Note: the PDK is modified. The flow below ran on ASAP7 with modified .lib files, in which the cells' delays, pin capacitances and power were randomly rescaled. The results are therefore not those of the original ASAP7. The other PDK files (.lef, .gds, wire RC) are unchanged.

$ cat config.mk
export PLATFORM = asap7
export DESIGN_NAME = fetch_stage
export DESIGN_NICKNAME = d
export VERILOG_FILES = /design/src/rtl/rv_pkg.sv /design/src/rtl/fetch_stage_pc_next_mux.sv /design/src/rtl/fetch_stage.sv
export SDC_FILE = /design/constraint.sdc
export NUM_CORES = 1
export LEC_CHECK = 0
export BUFFER_PORTS_ARGS = -buffer_cell BUFx2_ASAP7_75t_R
export CORE_MARGIN = 2.5
export CORE_UTILIZATION = 55
export CORNER = TC
export DETAILED_ROUTE_END_ITERATION = 8
export PLACE_DENSITY = 0.95
export SLEW_MARGIN = 20
export SYNTH_ARGS = -nofsm -noshare
export SYNTH_HDL_FRONTEND = slang
export SYNTH_SLANG_ARGS = --single-unit
export TC_NLDM_LIB_FILES = /design/modified/asap7sc7p5t_AO_RVT_TT_nldm_211120.lib /design/modified/asap7sc7p5t_INVBUF_RVT_TT_nldm_220122.lib /design/modified/asap7sc7p5t_OA_RVT_TT_nldm_211120.lib /design/modified/asap7sc7p5t_SIMPLE_RVT_TT_nldm_211120.lib /design/modified/asap7sc7p5t_SEQ_RVT_TT_nldm_220123.lib
$ cat constraint.sdc
# times in ps, capacitances in fF
create_clock -name clk -period 510 [get_ports clk]
set_clock_uncertainty 5 [all_clocks]
set_input_delay 76.5 -clock clk [delete_from_list [all_inputs] [get_ports clk]]
set_output_delay 76.5 -clock clk [all_outputs]
set_load 5 [all_outputs]
$ cat src/rtl/rv_pkg.sv
// Shared definitions for the fetch stage and the instruction memory it feeds.
// Address/width defaults must stay in step with the memory macro.
package rv_pkg;

  localparam int DEFAULT_INS_ADDRESS = 9;
  localparam int DEFAULT_INS_W       = 32;

  // addi x0, x0, 0 -- the canonical bubble
  localparam logic [31:0] NOP_INSTR = 32'h00000013;

  typedef enum logic {
    BOOT  = 1'b0,
    FETCH = 1'b1
  } fetch_state_t;

endpackage

$ cat src/rtl/fetch_stage_pc_next_mux.sv
// Next-PC selection: redirect target (forced word-aligned), hold, or sequential +4.
// Also flags redirect targets whose low two bits were not zero.
module pc_next_mux
  import rv_pkg::*;
#(
  parameter int INS_ADDRESS = DEFAULT_INS_ADDRESS
) (
  input  fetch_state_t            state_i,
  input  logic                    stall_i,
  input  logic                    flush_i,
  input  logic [INS_ADDRESS-1:0]  target_i,
  input  logic [INS_ADDRESS-1:0]  pc_i,
  output logic [INS_ADDRESS-1:0]  pc_d_o,
  output logic                    misalign_o
);

  // Flush outranks stall; BOOT only advances when redirected.
  always_comb begin
    pc_d_o     = pc_i;
    misalign_o = 1'b0;
    if (flush_i) begin
      pc_d_o     = {target_i[INS_ADDRESS-1:2], 2'b00};
      misalign_o = |target_i[1:0];
    end else if (state_i == FETCH && !stall_i) begin
      pc_d_o = pc_i + INS_ADDRESS'(4);
    end
  end

endmodule

$ cat src/rtl/fetch_stage.sv
// Instruction-fetch stage: owns the PC, addresses the instruction memory and
// captures its word into the IF/ID register, handling stall, flush and a debug count.
module fetch_stage
  import rv_pkg::*;
#(
  parameter int INS_ADDRESS = DEFAULT_INS_ADDRESS,
  parameter int INS_W       = DEFAULT_INS_W,
  parameter int CNT_W       = 16
) (
  input  logic                   clk,
  input  logic                   reset,
  input  logic                   stall_i,
  input  logic                   flush_i,
  input  logic [INS_ADDRESS-1:0] target_i,
  output logic [INS_ADDRESS-1:0] imem_ra_o,
  input  logic [INS_W-1:0]       imem_rd_i,
  output logic [INS_ADDRESS-1:0] pc_o,
  output logic [INS_W-1:0]       instr_o,
  output logic                   valid_o,
  output logic                   misalign_o,
  output logic [CNT_W-1:0]       fetch_count_o
);

  fetch_state_t            state_q, state_d;
  logic [INS_ADDRESS-1:0]  pc_q, pc_d;
  logic [INS_ADDRESS-1:0]  if_pc_q, if_pc_d;
  logic [INS_W-1:0]        instr_q, instr_d;
  logic                    valid_q, valid_d;
  logic                    misalign_q, misalign_d;
  logic [CNT_W-1:0]        count_q, count_d;
  logic                    misalign_hit;

  pc_next_mux #(
    .INS_ADDRESS (INS_ADDRESS)
  ) u_pc_next_mux (
    .state_i    (state_q),
    .stall_i    (stall_i),
    .flush_i    (flush_i),
    .target_i   (target_i),
    .pc_i       (pc_q),
    .pc_d_o     (pc_d),
    .misalign_o (misalign_hit)
  );

  // BOOT is a single settle cycle; IF/ID is only touched once in FETCH.
  always_comb begin
    state_d    = state_q;
    if_pc_d    = if_pc_q;
    instr_d    = instr_q;
    valid_d    = valid_q;
    count_d    = count_q;
    misalign_d = misalign_q | misalign_hit;
    case (state_q)
      BOOT: begin
        state_d = FETCH;
      end
      FETCH: begin
        if (flush_i) begin
          if_pc_d = '0;
          instr_d = INS_W'(NOP_INSTR);
          valid_d = 1'b0;
        end else if (!stall_i) begin
          if_pc_d = pc_q;
          instr_d = imem_rd_i;
          valid_d = 1'b1;
          count_d = count_q + CNT_W'(1);
        end
      end
      default: begin
        state_d = BOOT;
      end
    endcase
  end

  always_ff @(posedge clk or posedge reset) begin
    if (reset) begin
      state_q    <= BOOT;
      pc_q       <= '0;
      if_pc_q    <= '0;
      instr_q    <= INS_W'(NOP_INSTR);
      valid_q    <= 1'b0;
      misalign_q <= 1'b0;
      count_q    <= '0;
    end else begin
      state_q    <= state_d;
      pc_q       <= pc_d;
      if_pc_q    <= if_pc_d;
      instr_q    <= instr_d;
      valid_q    <= valid_d;
      misalign_q <= misalign_d;
      count_q    <= count_d;
    end
  end

  assign imem_ra_o     = pc_q;
  assign pc_o          = if_pc_q;
  assign instr_o       = instr_q;
  assign valid_o       = valid_q;
  assign misalign_o    = misalign_q;
  assign fetch_count_o = count_q;

endmodule

$ cat asap7_excerpts/config.mk
# Excerpt of asap7/config.mk
# The design's config.mk overrides what is set with ?=.
export DONT_USE_CELLS          = *x1p*_ASAP7* *xp*_ASAP7*
export DONT_USE_CELLS          += SDF* ICG*
export IO_PLACER_H             ?= M4
export IO_PLACER_V             ?= M5
export PLACE_DENSITY ?= 0.60
export MIN_ROUTING_LAYER       ?= M2
export MIN_CLK_ROUTING_LAYER   ?= M4
export MAX_ROUTING_LAYER       ?= M7
$ cat asap7_excerpts/tech.lef
# Excerpt of asap7/lef/asap7_tech_1x_201209.lef
LAYER M2
  TYPE ROUTING ;
  DIRECTION HORIZONTAL ;
  WIDTH 0.018 ;
  PITCH 0.045 0.036 ;
END M2
LAYER M3
  TYPE ROUTING ;
  DIRECTION VERTICAL ;
  PITCH 0.036 ;
  WIDTH 0.018 ;
END M3
LAYER M4
  TYPE ROUTING ;
  DIRECTION HORIZONTAL ;
  PITCH 0.048 ;
  WIDTH 0.024 ;
END M4
LAYER M5
  TYPE ROUTING ;
  DIRECTION VERTICAL ;
  PITCH 0.048 ;
  WIDTH 0.024 ;
END M5
LAYER M6
  TYPE ROUTING ;
  DIRECTION HORIZONTAL ;
  PITCH 0.064 ;
  WIDTH 0.032 ;
END M6
LAYER M7
  TYPE ROUTING ;
  DIRECTION VERTICAL ;
  PITCH 0.064 ;
  WIDTH 0.032 ;
  TYPE ROUTING ;
  DIRECTION VERTICAL ;
END M7
# Excerpt of asap7/lef/asap7sc7p5t_28_R_1x_220121a.lef
SITE asap7sc7p5t
  CLASS CORE ;
  SIZE 0.054 BY 0.270 ;
END asap7sc7p5t
$ cat asap7_excerpts/setRC.tcl
# Excerpt of asap7/setRC.tcl
# Resistance in kohm and capacitance in fF, per um of wire. Final timing uses extracted values instead.
set_layer_rc -layer M2 -resistance 4.62311E-02 -capacitance 1.84542E-01
set_layer_rc -layer M3 -resistance 3.63251E-02 -capacitance 1.53955E-01
set_layer_rc -layer M4 -resistance 2.03083E-02 -capacitance 1.89434E-01
set_layer_rc -layer M5 -resistance 1.93005E-02 -capacitance 1.71593E-01
set_layer_rc -layer M6 -resistance 1.18619E-02 -capacitance 1.76146E-01
set_layer_rc -layer M7 -resistance 1.25311E-02 -capacitance 1.47030E-01
set_wire_rc -signal -resistance 3.23151E-02 -capacitance 1.73323E-01
set_wire_rc -clock -resistance 5.13971E-02 -capacitance 1.44549E-01
$ cat asap7_excerpts/modified/cells.lib
/* modified .lib: these are not the original PDK's values */
/* An excerpt, not the whole library; the values are the modified ones that the flow read. Cells:
   for some kinds of gate, the type with the most total area after synthesis of the first run. Some
   cells of the worst setup path after layout of the first run are included. Delay tables are given
   for some arcs of that path, cut to the rows and columns near its slews and loads. Of an arc's
   conditions, only those that set its delay on the path are kept. Further tables are examples, with
   their first few index points only. All files have the units and conditions of the first. Other
   cells, attributes and tables are omitted. */
/* /design/modified/asap7sc7p5t_AO_RVT_TT_nldm_211120.lib (modified) */
library (asap7sc7p5t_AO_RVT_TT_nldm_211120) {
  delay_model : table_lookup;
  capacitive_load_unit (1,ff);
  leakage_power_unit : "1pW";
  time_unit : "1ps";
  voltage_unit : "1V";
  nom_voltage : 0.7;
  lu_table_template (delay_template_7x7_x1) {
    variable_1 : input_net_transition;
    variable_2 : total_output_net_capacitance;
  }
  power_lut_template (power_template_7x7_x1) {
    variable_1 : input_transition_time;
    variable_2 : total_output_net_capacitance;
  }
  cell (AO22x1_ASAP7_75t_R) {
    area : 0.13122;
    leakage_power () {
      value : 48.257;
    }
    pin (Y) {
      direction : output;
      function : "(A1 * A2) + (B1 * B2)";
      timing () {
        related_pin : "A1";
        timing_sense : positive_unate;
        timing_type : combinational;
        cell_rise (delay_template_7x7_x1) {
          index_1 ("5, 10, 20");
          index_2 ("0.72, 1.44");
          values ( \
            "17.0124, 19.9176", \
            "17.9708, 20.8738", \
            "19.8394, 22.7358" \
          );
        }
      }
      internal_power () {
        related_pin : "B2";
        when : "(!A1 * !A2 * B1)";
        rise_power (power_template_7x7_x1) {
          index_1 ("5, 10, 20");
          index_2 ("0.72, 1.44");
          values ( \
            "0.0933741, 0.0972009", \
            "0.090828, 0.0942642", \
            "0.0865248, 0.0887866" \
          );
        }
      }
    }
    pin (A1) {
      direction : input;
      capacitance : 0.369553;
      rise_capacitance : 0.369553;
      fall_capacitance : 0.369009;
    }
    pin (A2) {
      direction : input;
      capacitance : 0.40449;
      rise_capacitance : 0.400216;
      fall_capacitance : 0.40449;
    }
    pin (B1) {
      direction : input;
      capacitance : 0.392963;
      rise_capacitance : 0.392963;
      fall_capacitance : 0.387673;
    }
    pin (B2) {
      direction : input;
      capacitance : 0.419208;
      rise_capacitance : 0.419208;
      fall_capacitance : 0.419007;
    }
  }
}
/* /design/modified/asap7sc7p5t_INVBUF_RVT_TT_nldm_220122.lib (modified) */
library (asap7sc7p5t_INVBUF_RVT_TT_nldm_211120) {
  lu_table_template (delay_template_7x7_x1) {
    variable_1 : input_net_transition;
    variable_2 : total_output_net_capacitance;
  }
  power_lut_template (power_template_7x7_x1) {
    variable_1 : input_transition_time;
    variable_2 : total_output_net_capacitance;
  }
  cell (BUFx2_ASAP7_75t_R) {
    area : 0.0729;
    leakage_power () {
      value : 106.412;
    }
    pin (Y) {
      direction : output;
      function : "A";
      timing () {
        related_pin : "A";
        timing_sense : positive_unate;
        timing_type : combinational;
        cell_fall (delay_template_7x7_x1) {
          index_1 ("5, 10");
          index_2 ("5.76, 11.52");
          values ( \
            "16.3361, 22.2398", \
            "17.3777, 23.2817" \
          );
        }
      }
    }
    pin (A) {
      direction : input;
      capacitance : 0.705248;
      rise_capacitance : 0.705248;
      fall_capacitance : 0.705184;
    }
  }
  cell (INVx1_ASAP7_75t_R) {
    area : 0.04374;
    leakage_power () {
      value : 30.1837;
    }
    pin (Y) {
      direction : output;
      function : "!A";
      timing () {
        related_pin : "A";
        timing_sense : negative_unate;
        timing_type : combinational;
        cell_rise (delay_template_7x7_x1) {
          index_1 ("5, 10");
          index_2 ("0.72, 1.44");
          values ( \
            "5.73293, 8.16824", \
            "7.22047, 9.6412" \
          );
        }
      }
      internal_power () {
        related_pin : "A";
        rise_power (power_template_7x7_x1) {
          index_1 ("5, 10");
          index_2 ("0.72, 1.44");
          values ( \
            "0.158049, 0.162184", \
            "0.151108, 0.155009" \
          );
        }
      }
    }
    pin (A) {
      direction : input;
      capacitance : 0.762511;
      rise_capacitance : 0.762511;
      fall_capacitance : 0.762166;
    }
  }
}
/* /design/modified/asap7sc7p5t_OA_RVT_TT_nldm_211120.lib (modified) */
library (asap7sc7p5t_OA_RVT_TT_nldm_211120) {
  lu_table_template (delay_template_7x7_x1) {
    variable_1 : input_net_transition;
    variable_2 : total_output_net_capacitance;
  }
  cell (OAI21x1_ASAP7_75t_R) {
    area : 0.11664;
    leakage_power () {
      value : 67.2408;
    }
    pin (Y) {
      direction : output;
      function : "(!A1 * !A2) + (!B)";
      timing () {
        related_pin : "A1";
        timing_sense : negative_unate;
        timing_type : combinational;
        cell_rise (delay_template_7x7_x1) {
          index_1 ("5, 10, 20");
          index_2 ("0.72, 1.44, 2.88");
          values ( \
            "9.60839, 12.2587, 17.5186", \
            "11.0192, 13.6961, 18.9892", \
            "13.9455, 16.7614, 22.0729" \
          );
        }
      }
    }
    pin (A1) {
      direction : input;
      capacitance : 1.22364;
      rise_capacitance : 1.22364;
      fall_capacitance : 1.20676;
    }
    pin (A2) {
      direction : input;
      capacitance : 1.04775;
      rise_capacitance : 1.04775;
      fall_capacitance : 1.04766;
    }
    pin (B) {
      direction : input;
      capacitance : 1.37576;
      rise_capacitance : 1.37341;
      fall_capacitance : 1.37576;
    }
  }
}
/* /design/modified/asap7sc7p5t_SIMPLE_RVT_TT_nldm_211120.lib (modified) */
library (asap7sc7p5t_SIMPLE_RVT_TT_nldm_211120) {
  lu_table_template (delay_template_7x7_x1) {
    variable_1 : input_net_transition;
    variable_2 : total_output_net_capacitance;
  }
  cell (AND2x2_ASAP7_75t_R) {
    area : 0.08748;
    leakage_power () {
      value : 83.8802;
    }
    pin (Y) {
      direction : output;
      function : "(A * B)";
      timing () {
        related_pin : "A";
        timing_sense : positive_unate;
        timing_type : combinational;
        cell_rise (delay_template_7x7_x1) {
          index_1 ("5, 10");
          index_2 ("1.44, 2.88");
          values ( \
            "18.0519, 21.3806", \
            "19.1771, 22.4958" \
          );
        }
      }
    }
    pin (A) {
      direction : input;
      capacitance : 0.502659;
      rise_capacitance : 0.502659;
      fall_capacitance : 0.488907;
    }
    pin (B) {
      direction : input;
      capacitance : 0.547375;
      rise_capacitance : 0.547066;
      fall_capacitance : 0.547375;
    }
  }
  cell (NAND2x1_ASAP7_75t_R) {
    area : 0.08748;
    leakage_power () {
      value : 53.8289;
    }
    pin (Y) {
      direction : output;
      function : "(!A) + (!B)";
      timing () {
        related_pin : "A";
        timing_sense : negative_unate;
        timing_type : combinational;
        cell_rise (delay_template_7x7_x1) {
          index_1 ("5, 10, 20");
          index_2 ("0.72, 1.44, 2.88");
          values ( \
            "7.47151, 9.60574, 13.7684", \
            "8.7066, 10.9109, 15.0597", \
            "11.3405, 13.5032, 17.7034" \
          );
        }
      }
    }
    pin (A) {
      direction : input;
      capacitance : 1.43577;
      rise_capacitance : 1.43577;
      fall_capacitance : 1.38326;
    }
    pin (B) {
      direction : input;
      capacitance : 1.43598;
      rise_capacitance : 1.43382;
      fall_capacitance : 1.43598;
    }
  }
  cell (NOR2x1_ASAP7_75t_R) {
    area : 0.08748;
    leakage_power () {
      value : 36.1076;
    }
    pin (Y) {
      direction : output;
      function : "(!A * !B)";
      timing () {
        related_pin : "A";
        timing_sense : negative_unate;
        timing_type : combinational;
        cell_rise (delay_template_7x7_x1) {
          index_1 ("5, 10");
          index_2 ("0.72, 1.44, 2.88");
          values ( \
            "6.93212, 9.02769, 13.156", \
            "8.05518, 10.1673, 14.3171" \
          );
        }
      }
    }
    pin (A) {
      direction : input;
      capacitance : 0.981333;
      rise_capacitance : 0.944468;
      fall_capacitance : 0.981333;
    }
    pin (B) {
      direction : input;
      capacitance : 0.996836;
      rise_capacitance : 0.996836;
      fall_capacitance : 0.994416;
    }
  }
  cell (OR3x1_ASAP7_75t_R) {
    area : 0.08748;
    leakage_power () {
      value : 52.3568;
    }
    pin (Y) {
      direction : output;
      function : "(A) + (B) + (C)";
    }
    pin (A) {
      direction : input;
      capacitance : 0.603339;
      rise_capacitance : 0.603339;
      fall_capacitance : 0.6012;
    }
    pin (B) {
      direction : input;
      capacitance : 0.564123;
      rise_capacitance : 0.552578;
      fall_capacitance : 0.564123;
    }
    pin (C) {
      direction : input;
      capacitance : 0.564415;
      rise_capacitance : 0.551792;
      fall_capacitance : 0.564415;
    }
  }
  cell (OR5x1_ASAP7_75t_R) {
    area : 0.11664;
    pin (Y) {
      direction : output;
      function : "(A) + (B) + (C) + (D) + (E)";
      timing () {
        related_pin : "D";
        timing_sense : positive_unate;
        timing_type : combinational;
        cell_fall (delay_template_7x7_x1) {
          index_1 ("20, 40");
          index_2 ("2.88, 5.76");
          values ( \
            "62.0376, 74.3699", \
            "65.7203, 78.0542" \
          );
        }
      }
      timing () {
        related_pin : "E";
        timing_sense : positive_unate;
        timing_type : combinational;
        cell_fall (delay_template_7x7_x1) {
          index_1 ("10, 20, 40, 80");
          index_2 ("0.72, 1.44, 2.88, 5.76");
          values ( \
            "48.3913, 53.093, 60.6704, 73.006", \
            "50.3514, 55.0585, 62.6296, 74.9633", \
            "53.7112, 58.4326, 65.993, 78.3251", \
            "58.7523, 63.5611, 71.227, 83.6726" \
          );
        }
      }
    }
    pin (A) {
      direction : input;
      capacitance : 0.526994;
      rise_capacitance : 0.526994;
      fall_capacitance : 0.525603;
    }
    pin (B) {
      direction : input;
      capacitance : 0.47906;
      rise_capacitance : 0.467319;
      fall_capacitance : 0.47906;
    }
    pin (C) {
      direction : input;
      capacitance : 0.477366;
      rise_capacitance : 0.465288;
      fall_capacitance : 0.477366;
    }
    pin (D) {
      direction : input;
      capacitance : 0.478009;
      rise_capacitance : 0.466182;
      fall_capacitance : 0.478009;
    }
    pin (E) {
      direction : input;
      capacitance : 0.516063;
      rise_capacitance : 0.503379;
      fall_capacitance : 0.516063;
    }
  }
  cell (TIEHIx1_ASAP7_75t_R) {
    area : 0.04374;
    leakage_power () {
      value : 0.587478;
    }
    pin (H) {
      direction : output;
      function : "1";
    }
  }
  cell (XNOR2x2_ASAP7_75t_R) {
    area : 0.16038;
    leakage_power () {
      value : 184.499;
    }
    pin (Y) {
      direction : output;
      function : "(A * B) + (!A * !B)";
      timing () {
        related_pin : "B";
        timing_sense : negative_unate;
        timing_type : combinational;
        when : "!A";
        cell_rise (delay_template_7x7_x1) {
          index_1 ("20, 40");
          index_2 ("1.44, 2.88, 5.76");
          values ( \
            "22.2511, 24.4986, 28.585", \
            "25.6149, 27.8604, 31.945" \
          );
        }
      }
    }
    pin (A) {
      direction : input;
      capacitance : 1.29363;
      rise_capacitance : 1.28796;
      fall_capacitance : 1.29363;
    }
    pin (B) {
      direction : input;
      capacitance : 1.25066;
      rise_capacitance : 1.25066;
      fall_capacitance : 1.11157;
    }
  }
}
/* /design/modified/asap7sc7p5t_SEQ_RVT_TT_nldm_220123.lib (modified) */
library (asap7sc7p5t_SEQ_RVT_TT_nldm_220123) {
  lu_table_template (delay_template_7x7) {
    variable_1 : input_net_transition;
    variable_2 : total_output_net_capacitance;
  }
  power_lut_template (passive_power_template_7x1) {
    variable_1 : input_transition_time;
  }
  cell (DFFASRHQNx1_ASAP7_75t_R) {
    area : 0.37908;
    leakage_power () {
      value : 138.506;
    }
    pin (QN) {
      direction : output;
      function : "IQN";
      timing () {
        related_pin : "CLK";
        timing_sense : non_unate;
        timing_type : rising_edge;
        cell_rise (delay_template_7x7) {
          index_1 ("5, 10, 20");
          index_2 ("0.72, 1.44");
          values ( \
            "29.233, 32.1894", \
            "30.2161, 33.1715", \
            "32.1287, 35.0939" \
          );
        }
      }
    }
    pin (CLK) {
      direction : input;
      capacitance : 0.606398;
      rise_capacitance : 0.606398;
      fall_capacitance : 0.604036;
      internal_power () {
        when : "(!D * !RESETN * !SETN * !QN)";
        rise_power (passive_power_template_7x1) {
          index_1 ("5, 10");
          values ( \
            "0.285705, 0.282596" \
          );
        }
      }
    }
    pin (D) {
      direction : input;
      capacitance : 0.735799;
      rise_capacitance : 0.735799;
      fall_capacitance : 0.731969;
    }
    pin (RESETN) {
      direction : input;
      capacitance : 0.969125;
      rise_capacitance : 0.969125;
      fall_capacitance : 0.965894;
    }
    pin (SETN) {
      direction : input;
      capacitance : 1.41408;
      rise_capacitance : 1.41118;
      fall_capacitance : 1.41408;
    }
    ff (IQN,IQNN) {
      clear : "!SETN";
      clocked_on : "CLK";
      next_state : "!D";
      preset : "!RESETN";
    }
  }
}
Results with the modified .lib:
# Cells and area after synthesis of the first run, for the excerpt's cell types
[synth_cells_by_type]
columns = ["cell_type", "count", "area_um2"]
rows = [
  ["DFFASRHQNx1", 66, 25.019],
  ["AO22x1", 37, 4.855],
  ["INVx1", 68, 2.974],
  ["XNOR2x2", 15, 2.406],
  ["AND2x2", 11, 0.962],
  ["BUFx2", 12, 0.875],
  ["OAI21x1", 6, 0.700],
  ["OR3x1", 7, 0.612],
  ["OR5x1", 3, 0.350],
  ["NOR2x1", 2, 0.175],
  ["NAND2x1", 1, 0.087],
  ["TIEHIx1", 1, 0.044],
  ["other types (8)", 26, 2.552],
  ["total", 255, 41.611],
]

# Cell delays on the worst setup path of the routed design of the first run
# Loads are pin plus wire capacitance. Wire resistance can move a delay away from a plain table lookup.
[layout_launch]
kind = "input -> register"
input_arrival_ps = 76.5
[layout_arcs]
columns = ["cell_type", "arc", "edge_in_out", "input_wire_delay_ps", "input_slew_ps", "fanout", "output_load_fF", "cell_delay_ps", "t_out_ps"]
rows = [
  ["BUFx2", "A->Y", "fall->fall", 0.1, 0.2, 13, 9.78, 18.8, 95.4],
  ["OR5x1", "D->Y", "fall->fall", 0.8, 24.6, 5, 4.39, 69.1, 165.3],
  ["OR4x1", "C->Y", "fall->fall", 0.5, 45.6, 4, 3.57, 59.3, 225.1],
  ["OR5x1", "E->Y", "fall->fall", 0.2, 35.9, 5, 4.37, 71.5, 296.7],
  ["OR5x1", "E->Y", "fall->fall", 0.4, 45.2, 1, 1.31, 58.2, 355.3],
  ["XNOR2x2", "B->Y", "fall->rise", 0.1, 21.5, 1, 0.84, 21.5, 377.0],
]
[layout_capture]
arrival_time_ps = 377.0
required_ps = 531.9
setup_slack_ps = 154.9

Results with the modified .lib:
==> impl_metrics.py, run 1 <==
metrics = {
    "critical_path": {
        "crit_required_ps": 532,
        "crit_top_cell": "OR5x1",
        "crit_fanout": 13,
        "path_class": "in -> reg",
        "crit_path_start_kind": "primary input",
        "max_stage_delay_ps": 71,
        "cp_cell_sequence": "BUFx2 -> OR5x1 -> OR4x1 -> OR5x1 -> OR5x1 -> XNOR2x2",
        "end_kind": "flip-flop",
        "worst_path_max_delay_cell": "OR5x1",
        "worstPathArrival_ps": 377,
        "cp_top_family": "simple AND/OR/NAND/NOR gates",
        "worst-path-buf-inv": 1,
    },
    "die": {
        "coreArea_sq_um": 72.32,
        "io_pins": 113,
        "start_util": 0.5754,
        "die_area_sq_um": 187.6,
        "fp.dieW_um": 13.70,
        "rows": 31,
        "die_h_um": 13.70,
    },
    "clock_tree": {
        "htree_levels": 3,
        "clk_pin_slew_ps": 24,
        "cts_resized": 0,
        "holdBufCountCts": 0,
        "cts_tree": "done",
        "ctsRootBufferMaster": "BUFx2",
        "numCtsBuffers": 9,
        "clk_latency_ps": 41,
        "clockBufferDepth": 2,
        "postCtsSetupRepairBufs": 0,
        "clkSinkCount": 66,
    },
    "drt": {
        "firstDrtPassIters": 4,
        "route.vias.total": 2992,
        "drt-total-wl_mm": 1.004,
        "wl_per_cell_um": 2.012,
        "viasPerCell": 5.996,
        "drc": 0,
        "drt_iter0_drc": 87,
        "ant_nets": 0,
    },
    "power": {
        "total_power_mw": 0.4073,
        "p_per_area_mw_per_mm2": 7402,
        "leakagePower_nw": 20.23,
        "vdd.ir_drop.worst_v": 0.002623,
    },
    "cells_and_area": {
        "regArea_sq_um": 25.02,
        "fillers": 358,
        "final_cell_area_sq_um": 55.02,
        "diodes": 0,
        "areaGrowthSynthToFinish_pct": 32.24,
        "instances_no_fill": 499,
        "multi_input_area_sq_um": 12.66,
        "fin_util": 0.7609,
        "drive_gt1_frac": 0.3661,
        "finalNetCount": 477,
    },
    "timing": {
        "rsz0062_at_grt": "false",
        "worst_pin_slew_ps": 169.6,
        "fin_tns_setup_ps": 0,
        "relSlewSlack": 0.4699,
        "setup_viol": 0,
        "max_freq_mhz": 2816,
        "fin_crit_ps": 355.1,
        "hold_viol_final": 0,
        "maxSlewViolCount": 0,
        "fin_crit_sh": 0.6964,
    },
    "synth": {
        "async_reset_ff_frac": 1.000,
        "yosysTopAreaCell": "DFFASRHQNx1",
        "ys.flop_type": "DFFASRHQNx1",
        "synth.area.top_cells": "DFFASRHQNx1, AO22x1, INVx1",
        "synth_cell_types": 20,
        "synth_common_cells": "INVx1, DFFASRHQNx1, AO22x1",
        "ys_seq_elements": 66,
        "synth_area_sq_um": 41.61,
        "syn_avg_cell_area_sq_um": 0.1632,
        "yosysMostFrequentCell": "INVx1",
        "synthCells": 255,
        "synth_warnings": 1,
        "synth_top_area_share": 0.6013,
        "ys_seq_area_frac": 0.6013,
    },
    "run_status": {
        "run_status": "completed",
    },
    "job": {
        "maxCapViolations": 0,
    },
    "min_path": {
        "hp-class": "reg -> reg",
    },
    "placement": {
        "dp_cells": 483,
        "port_buffers": 110,
        "placed_cell_area_sq_um": 53.60,
        "gp_congestion": 0.5396,
        "dp_hpwl_um": 821.3,
    },
    "grt": {
        "overflow": 0,
        "grt_pass1_vias": 2843,
        "track_usage": 0.06450,
        "grt_pass1_wl_mm": 1.545,
        "grt_max_degree": 38,
    },
}
state kept, by name (all words and copies together), names as in the netlist:
name and cells:
instr_o 32, fetch_count_o 16, pc_o 8, imem_ra_o 7, misalign_o 1, state_q 1, valid_o 1
path summary, 6_finish.rpt:
check,from,slack (ps),cells after the start,endpoint
min reg2reg,valid_o,31,1,valid_o
max,flush_i,155,6,fetch_count_o[15]
min,valid_o,31,1,valid_o
min in group asynchronous,reset,72,2,instr_o[9]
max in group asynchronous,reset,323,3,instr_o[1]
max reg2reg,state_q,168,5,fetch_count_o[15]
report_power, final:
group          internal (mW)  switching (mW)  leakage (nW)
logic                 0.0499          0.0749          13.8
registers              0.146          0.0153          5.19
clock network         0.0590          0.0619          1.22
total                  0.255           0.152          20.2
logic make-up after synthesis:
kind of cell           count (synthesis)  share of synthesized area
buffers and inverters                 80                    0.09250
flip-flops                            66                     0.6013
other                                  2                   0.002102
AO/OA/AOI/OAI                         58                     0.1713
XOR/XNOR                              15                    0.05781
AND/OR/NAND/NOR                       34                    0.07498
area by class of cell:
class                   count  area share
multi-input cells         107      0.2300
tie cells                  69     0.05485
clock buffers              15     0.02464
clock inverters             1    0.001325
inverters                  68     0.05432
flip-flops and latches     66      0.4547
well taps                  62     0.03286
repair buffers            111      0.1473
worst reg2reg max path, stage delays in order, from the launching register on:
cell         delay [ps]
DFFASRHQNx1          51
OR5x1                65
OR4x1                60
OR5x1                72
OR5x1                59
XNOR2x2              22
layer usage:
layer | GRT usage | wire (um) | vias to the layer above
M5 | 0.03549 | 79 | 0
M3 | 0.1137 | 437 | 251
M1 | - | - | 1096
M6 | 0 | 0 | 0
M7 | 0 | 0 | -
M4 | 0.04970 | 168 | 71
M2 | 0.1220 | 319 | 1574
metrics by stage:
stage                     setup WS (ps)  hold slack, ps
after floorplan                   152.9           29.67
after global placement            122.6           31.12
after detailed placement          117.2           30.88
after CTS                         155.3           31.04
after global routing              151.8           33.29
final                             154.9           31.07
placed cells by master (no fill, tap or decap):
cell / Yosys / layout
OR4x1: 4 / 4
INVx1: 68 / 67
OAI21x1: 6 / 6
BUFx2: 12 / 123
OA22x2: 2 / 2
NAND2x1: 1 / 1
AND2x2: 11 / 11
TIEHIx1: 1 / 67
DFFASRHQNx1: 66 / 66
AND3x1: 2 / 2
NOR2x1: 2 / 2
OR3x1: 7 / 7
XNOR2x2: 15 / 15
AO22x1: 37 / 37
AO21x1: 10 / 10
AOI21x1: 1 / 1
BUFx10: 0 / 2
TIELOx1: 1 / 2
OR2x2: 4 / 4
AOI22x1: 2 / 2
BUFx3: 0 / 1
INVx2: 0 / 1
OR5x1: 3 / 3
INVx3: 0 / 1
Note: power is estimated with default switching activity, not from simulation.
==> inputs of run 2 (changes only) <==
--- a/config.mk
+++ b/config.mk
@@ -5,12 +5,13 @@
 export SDC_FILE = /design/constraint.sdc
 export NUM_CORES = 1
 export LEC_CHECK = 0
+export ABC_AREA = 1
 export BUFFER_PORTS_ARGS = -buffer_cell BUFx2_ASAP7_75t_R
 export CORE_MARGIN = 2.5
-export CORE_UTILIZATION = 55
+export CORE_UTILIZATION = 47
 export CORNER = TC
 export DETAILED_ROUTE_END_ITERATION = 8
-export PLACE_DENSITY = 0.95
+export PLACE_DENSITY = 0.89
 export SLEW_MARGIN = 20
 export SYNTH_ARGS = -nofsm -noshare
 export SYNTH_HDL_FRONTEND = slang
==> constraint.sdc (replaced) <==
# times in ps, capacitances in fF
create_clock -name clk -period 290 [get_ports clk]
set_clock_uncertainty 5 [all_clocks]
set_input_delay 43.5 -clock clk [delete_from_list [all_inputs] [get_ports clk]]
set_output_delay 43.5 -clock clk [all_outputs]
set_load 5 [all_outputs]
Results with the modified .lib:
==> run 2 against run 1 <==
  * Critical path depth unchanged
  * Global-route usage fell by 0.61 points
  * Cell count rose by 6.6%
  * Sequential share of layout area fell by 3.5 points
  * Non-clock buffer count grew 3
  * Power increased by 100%
  * Sequential power increased by 79%
  * Synthesized cell count rose by 9.4%
  * Largest cell class unchanged
  * Combinational power up 110%
  * Worst hold slack worse by 19 ps
  * Count of clock-buffer cells in the layout stayed put
  * Wire length up 5.8%
==> impl_metrics.py, run 2 <==
metrics = {
    "run_status": {
        "run_status": "completed",
    },
    "clock_tree": {
        "clk_latency_ps": 42,
        "clockBufferDepth": 2,
        "ctsRootBufferMaster": "BUFx2",
        "numCtsBuffers": 9,
        "cts_resized": 0,
        "postCtsSetupRepairBufs": 0,
        "clkSinkCount": 66,
        "cts_tree": "done",
        "htree_levels": 3,
        "holdBufCountCts": 0,
        "clk_pin_slew_ps": 27,
    },
    "cells_and_area": {
        "fin_util": 0.6456,
        "largest_register_ffs": 32,
        "layout_commonest_cell": "BUFx2",
        "layout_common_cells": "BUFx2, TIEHIx1, DFFASRHQNx1",
        "finalNetCount": 502,
        "diodes": 0,
        "areaGrowthSynthToFinish_pct": 31.34,
        "drive_gt1_frac": 0.3918,
    },
    "min_path": {
        "hold_path_startpoint": "imem_rd_i[12]",
        "min_path_cells": 2,
        "hold_end": "instr_o[12]",
        "hp-class": "in -> reg",
    },
    "power": {
        "power_frac_comb": 0.313,
        "p_per_area_mw_per_mm2": 13920,
        "swShare": 0.3808,
        "vdd.ir_drop.worst_v": 0.005104,
        "p_seq_frac": 0.349,
        "p_clk_frac": 0.338,
        "p_switching_mw": 0.3162,
        "p_int_mw": 0.5141,
        "leakagePower_nw": 23.19,
    },
    "drt": {
        "drt_iter0_drc": 77,
        "route.m4.wl_um": 155,
        "firstDrtPassIters": 4,
        "ant_nets": 0,
        "route.vias.total": 3053,
        "drc": 0,
        "wl_m2_um": 351,
        "wl_per_cell_um": 1.996,
        "drt-total-wl_mm": 1.062,
        "viasPerCell": 5.739,
        "wl_m3_um": 470,
    },
    "timing": {
        "fin_tns_setup_ps": 0,
        "worst_pin_slew_ps": 111.5,
        "setup_viol": 0,
        "fin_crit_ps": 181.3,
        "maxSlewViolCount": 0,
        "relSlewSlack": 0.6516,
        "max_freq_mhz": 5517,
        "fin_crit_sh": 0.6251,
        "rsz0062_at_grt": "false",
        "hold_viol_final": 0,
    },
    "placement": {
        "port_buffers": 110,
        "gp_congestion": 0.5425,
        "dp_hpwl_um": 867.6,
    },
    "critical_path": {
        "crit_required_ps": 315,
        "r2r_slack_ps": 109,
        "cp_cell_sequence": "NOR3x2 -> BUFx3 -> NAND2x1 -> NOR2x1 -> NOR2x1 -> NAND2x1",
        "end_kind": "flip-flop",
        "max_stage_delay_ps": 45,
        "r2r-end": "imem_ra_o[8]",
        "worst_path_max_delay_cell": "DFFASRHQNx1",
        "worstPathArrival_ps": 206,
        "crit_path_start_kind": "flip-flop",
        "worstRegToRegCells": 6,
        "path_class": "reg -> reg",
        "crit_fanout": 33,
        "reg2reg_from": "state_q",
    },
    "synth": {
        "synth_cell_types": 30,
        "synth_warnings": 1,
        "ys_seq_area_frac": 0.5511,
        "syn_avg_cell_area_sq_um": 0.1627,
        "synth.area.top_cells": "DFFASRHQNx1, AO22x1, INVx1",
        "async_reset_ff_frac": 1.000,
        "synth_top_area_share": 0.5511,
        "synth_common_cells": "DFFASRHQNx1, INVx1, AO22x1",
        "ys.flop_type": "DFFASRHQNx1",
        "ys_seq_elements": 66,
        "yosysTopAreaCell": "DFFASRHQNx1",
        "synth_area_sq_um": 45.40,
        "synthCells": 279,
    },
    "die": {
        "coreArea_sq_um": 92.36,
        "die_h_um": 14.83,
        "rows": 35,
        "fp.dieW_um": 14.83,
        "start_util": 0.4916,
        "die_area_sq_um": 219.9,
        "io_pins": 113,
    },
    "grt": {
        "grt_pass1_vias": 2993,
        "track_usage": 0.05842,
        "grt_max_degree": 41,
        "overflow": 0,
        "grt_pass1_wl_mm": 1.625,
    },
    "job": {
        "maxCapViolations": 0,
    },
}
## run 2: worst max-delay path by stage
stage / slack [ps] / start / endpoint
after floorplan: 115 / reset / instr_o[0]
after CTS: 109 / state_q / imem_ra_o[8]
after global routing: 101 / state_q / imem_ra_o[8]
after detailed placement: 83 / flush_i / instr_o[4]
after global placement: 88 / flush_i / instr_o[1]
final: 109 / state_q / imem_ra_o[8]
## run 2: through the flow
step,power (mW),setup WS [ps],cells,area (sq um),hold WS (ps)
final,0.8303,108.7,532,59.63,12.01
after global routing,0.8575,101.5,532,59.63,8.755
after CTS,0.8371,109.2,532,59.63,10.94
after detailed placement,0.5591,83.43,516,57.69,29.60
after global placement,0.5559,87.85,516,57.69,29.69
after floorplan,0.4792,115.3,346,48.35,28.37
## run 2: logic make-up (layout without fill, tap and decap cells)
| logic type | count (synthesis) | in the layout | synth area share |
|---|---|---|---|
| AND/OR/NAND/NOR | 44 | 44 | 0.1159 |
| other | 2 | 69 | 0.001927 |
| XOR/XNOR | 15 | 15 | 0.05363 |
| buffers and inverters | 88 | 204 | 0.09859 |
| AO/OA/AOI/OAI | 64 | 64 | 0.1789 |
| flip-flops | 66 | 66 | 0.5511 |
## run 2: layout make-up
type	instances	area, sq um
fill	471	32.73
sequential	66	25.02
multi-input combinational	123	15.82
timing repair buffer	114	8.427
inverter	74	3.368
tie	69	3.018
tap	70	2.041
clock buffer	15	1.866
clock inverter	1	0.07290
## run 2: power groups by stage
stage	Combinational, mW	Sequential, mW	Clock (mW)
finish	0.260	0.290	0.280
global placement	0.260	0.296	0
CTS	0.264	0.291	0.283
floorplan	0.185	0.294	0
detailed placement	0.263	0.297	0
global route	0.273	0.292	0.292
## run 2: critical path, delay by kind of cell (launching register included)
kind / cells / cell delay (ps)
AND/OR/NAND/NOR: 5 / 79
flip-flops: 1 / 45
buffers and inverters: 1 / 33
## run 2: layer usage
layer / vias to the layer above / track usage / part of all wire
M1: 1151 / - / -
M2: 1613 / 0.1096 / 0.33
M3: 222 / 0.1076 / 0.44
M4: 67 / 0.04022 / 0.15
M5: 0 / 0.03185 / 0.080
M6: 0 / 0 / 0
M7: - / 0 / 0
==> inputs of run 3 (changes only) <==
--- a/config.mk
+++ b/config.mk
@@ -5,13 +5,13 @@
 export SDC_FILE = /design/constraint.sdc
 export NUM_CORES = 1
 export LEC_CHECK = 0
-export ABC_AREA = 1
+export ABC_AREA = 0
 export BUFFER_PORTS_ARGS = -buffer_cell BUFx2_ASAP7_75t_R
 export CORE_MARGIN = 2.5
-export CORE_UTILIZATION = 47
+export CORE_UTILIZATION = 51
 export CORNER = TC
 export DETAILED_ROUTE_END_ITERATION = 8
-export PLACE_DENSITY = 0.89
+export PLACE_DENSITY = 0.92
 export SLEW_MARGIN = 20
 export SYNTH_ARGS = -nofsm -noshare
 export SYNTH_HDL_FRONTEND = slang
==> constraint.sdc (replaced) <==
# times in ps, capacitances in fF
create_clock -name clk -period 170 [get_ports clk]
set_clock_uncertainty 5 [all_clocks]
set_input_delay 25.5 -clock clk [delete_from_list [all_inputs] [get_ports clk]]
set_output_delay 25.5 -clock clk [all_outputs]
set_load 5 [all_outputs]
Results with the modified .lib:
==> run 3 against run 2 <==
  * The flow now finishes with violations (setup timing)
  * Register-to-register slack worse by 230 ps
  * Worst setup slack worse by 230 ps
  * Via count up 9.2%
  * Cell count up 7.1%
  * Critical path type unchanged
  * Largest cell class unchanged
==> impl_metrics.py, run 3 (same netlist as run 1, synthesis figures left out) <==
metrics = {
    "clock_tree": {
        "clk_latency_ps": 41,
        "htree_levels": 3,
        "cts_tree": "done",
        "clockBufferDepth": 2,
        "numCtsBuffers": 9,
        "ctsRootBufferMaster": "BUFx2",
        "clkSinkCount": 66,
        "clk_pin_slew_ps": 22,
    },
    "grt": {
        "grt_pass1_vias": 3116,
        "overflow": 0,
        "grt_pass1_wl_mm": 1.684,
        "grt_max_degree": 38,
        "track_usage": 0.06797,
    },
    "die": {
        "start_util": 0.5373,
        "rows": 32,
        "die_h_um": 14.03,
        "coreArea_sq_um": 77.45,
        "die_area_sq_um": 196.9,
        "fp.dieW_um": 14.03,
        "io_pins": 113,
    },
    "timing": {
        "fin_tns_setup_ps": -1050,
        "fin_crit_ps": 286.7,
        "maxSlewViolCount": 0,
        "fin_crit_sh": 1.686,
        "rsz0062_at_grt": "true",
        "max_freq_mhz": 3488,
        "setup_viol": 17,
        "worst_pin_slew_ps": 39.87,
        "setup_ws_ps": -116.7,
        "hold_viol_final": 0,
        "relSlewSlack": 0.8754,
    },
    "power": {
        "p_seq_frac": 0.346,
        "p_switching_mw": 0.4775,
        "p_per_area_mw_per_mm2": 22040,
        "total_power_mw": 1.356,
        "p_clk_frac": 0.306,
        "power_frac_comb": 0.347,
        "p_int_mw": 0.8789,
        "swShare": 0.3520,
        "vdd.ir_drop.worst_v": 0.007089,
        "leakagePower_nw": 27.47,
    },
    "cells_and_area": {
        "finalNetCount": 546,
        "final_cell_area_sq_um": 61.54,
        "largest_register_ffs": 32,
        "diodes": 0,
        "areaGrowthSynthToFinish_pct": 47.90,
        "multi_input_area_sq_um": 12.93,
        "drive_gt1_frac": 0.4565,
        "layout_commonest_cell": "BUFx2",
        "regArea_sq_um": 25.02,
        "layout_common_cells": "BUFx2, INVx1, TIEHIx1",
        "fin_util": 0.7946,
        "fillers": 319,
    },
    "drt": {
        "route.vias.total": 3334,
        "ant_nets": 0,
        "firstDrtPassIters": 3,
        "drt-total-wl_mm": 1.151,
        "drc": 0,
        "viasPerCell": 5.849,
        "wl_per_cell_um": 2.019,
        "drt_iter0_drc": 63,
    },
    "run_status": {
        "run_status": "complete, but fails checks",
        "violations": "setup timing",
    },
    "critical_path": {
        "crit_required_ps": 194,
        "worstPathArrival_ps": 311,
        "end_kind": "flip-flop",
        "path_class": "reg -> reg",
        "crit_path_start_kind": "flip-flop",
        "crit_fanout": 3,
    },
    "min_path": {
        "hp-class": "in -> reg",
    },
    "placement": {
        "placed_cell_area_sq_um": 56.25,
        "gp_congestion": 0.5206,
        "dp_hpwl_um": 868.2,
        "port_buffers": 110,
    },
    "job": {
        "maxCapViolations": 0,
    },
}
[run 3: cell types whose count changed in the layout (fill, tap and decap cells not counted), sizes merged, moves of 8 or more]
cell | before | now
XOR2 | 15 | 0
BUF | 129 | 196
NAND2 | 10 | 1
XNOR2 | 0 | 15
NOR2 | 20 | 2
AND2 | 3 | 11
[run 3: through the flow]
stage	instances	setup WS [ps]	hold WS, ps
floorplan	322	-153.8	28.46
global placement	512	-123.2	31.24
detailed placement	512	-126.5	30.95
CTS	566	-115.1	1.756
global route	570	-118.9	-0.1865
finish	570	-116.7	2.784
[run 3: per-layer routing]
metal / vias up / track usage / share of wire / routed length (um)
M6: 0 / 0 / 0 / 0
M5: 0 / 0.02545 / 0.055 / 63
M3: 289 / 0.1328 / 0.47 / 543
M4: 63 / 0.04775 / 0.16 / 187
M7: - / 0 / 0 / 0
M1: 1234 / - / - / -
M2: 1748 / 0.1281 / 0.31 / 356
[run 3: worst max-delay path, cell delays in order, from the launching register on]
cell         delay (ps)
DFFASRHQNx1          36
OR5x1                51
BUFx3                13
OR4x1                44
OR5x1                50
OR5x1                55
XNOR2x2              22
[run 3: power groups by stage]
stage | clock, mW | sequential [mW] | combinational, mW
floorplan | 0 | 0.490 | 0.253
global placement | 0 | 0.478 | 0.437
detailed placement | 0 | 0.480 | 0.441
CTS | 0.415 | 0.470 | 0.463
global route | 0.429 | 0.473 | 0.491
finish | 0.416 | 0.470 | 0.471
[run 3: layout make-up]
class / count / area share
Sequential cell: 66 / 0.4065
Timing Repair Buffer: 180 / 0.2284
Multi-Input combinational cell: 107 / 0.2101
Tie cell: 69 / 0.04904
Inverter: 68 / 0.04857
Tap cell: 64 / 0.03032
Clock buffer: 16 / 0.02701
[run 3: path summary, 6_finish.rpt]
path                             startpoint                end  slack [ps]  cells past startpoint
max in group asynchronous             reset         instr_o[1]         118                      4
max                        fetch_count_o[1]  fetch_count_o[15]        -117                      6
min reg2reg                         valid_o            valid_o          31                      1
min in group asynchronous             reset  fetch_count_o[13]          10                      4
min                            imem_rd_i[1]         instr_o[1]           3                      2
max reg2reg                fetch_count_o[1]  fetch_count_o[15]        -117                      6
[run 3: repair_timing]
| item | 4_1_cts | 5_1_grt |
|---|---|---|
| endpoints found under the setup margin | 17 | 45 |
| hold endpoints to repair | 40 | 1 |
| resized for setup | 3 | 8 |
| hold buffers | 33 | 1 |
| pin swaps | 13 | 4 |
| gates cloned | 0 | 1 |
| setup buffers | 5 | 3 |
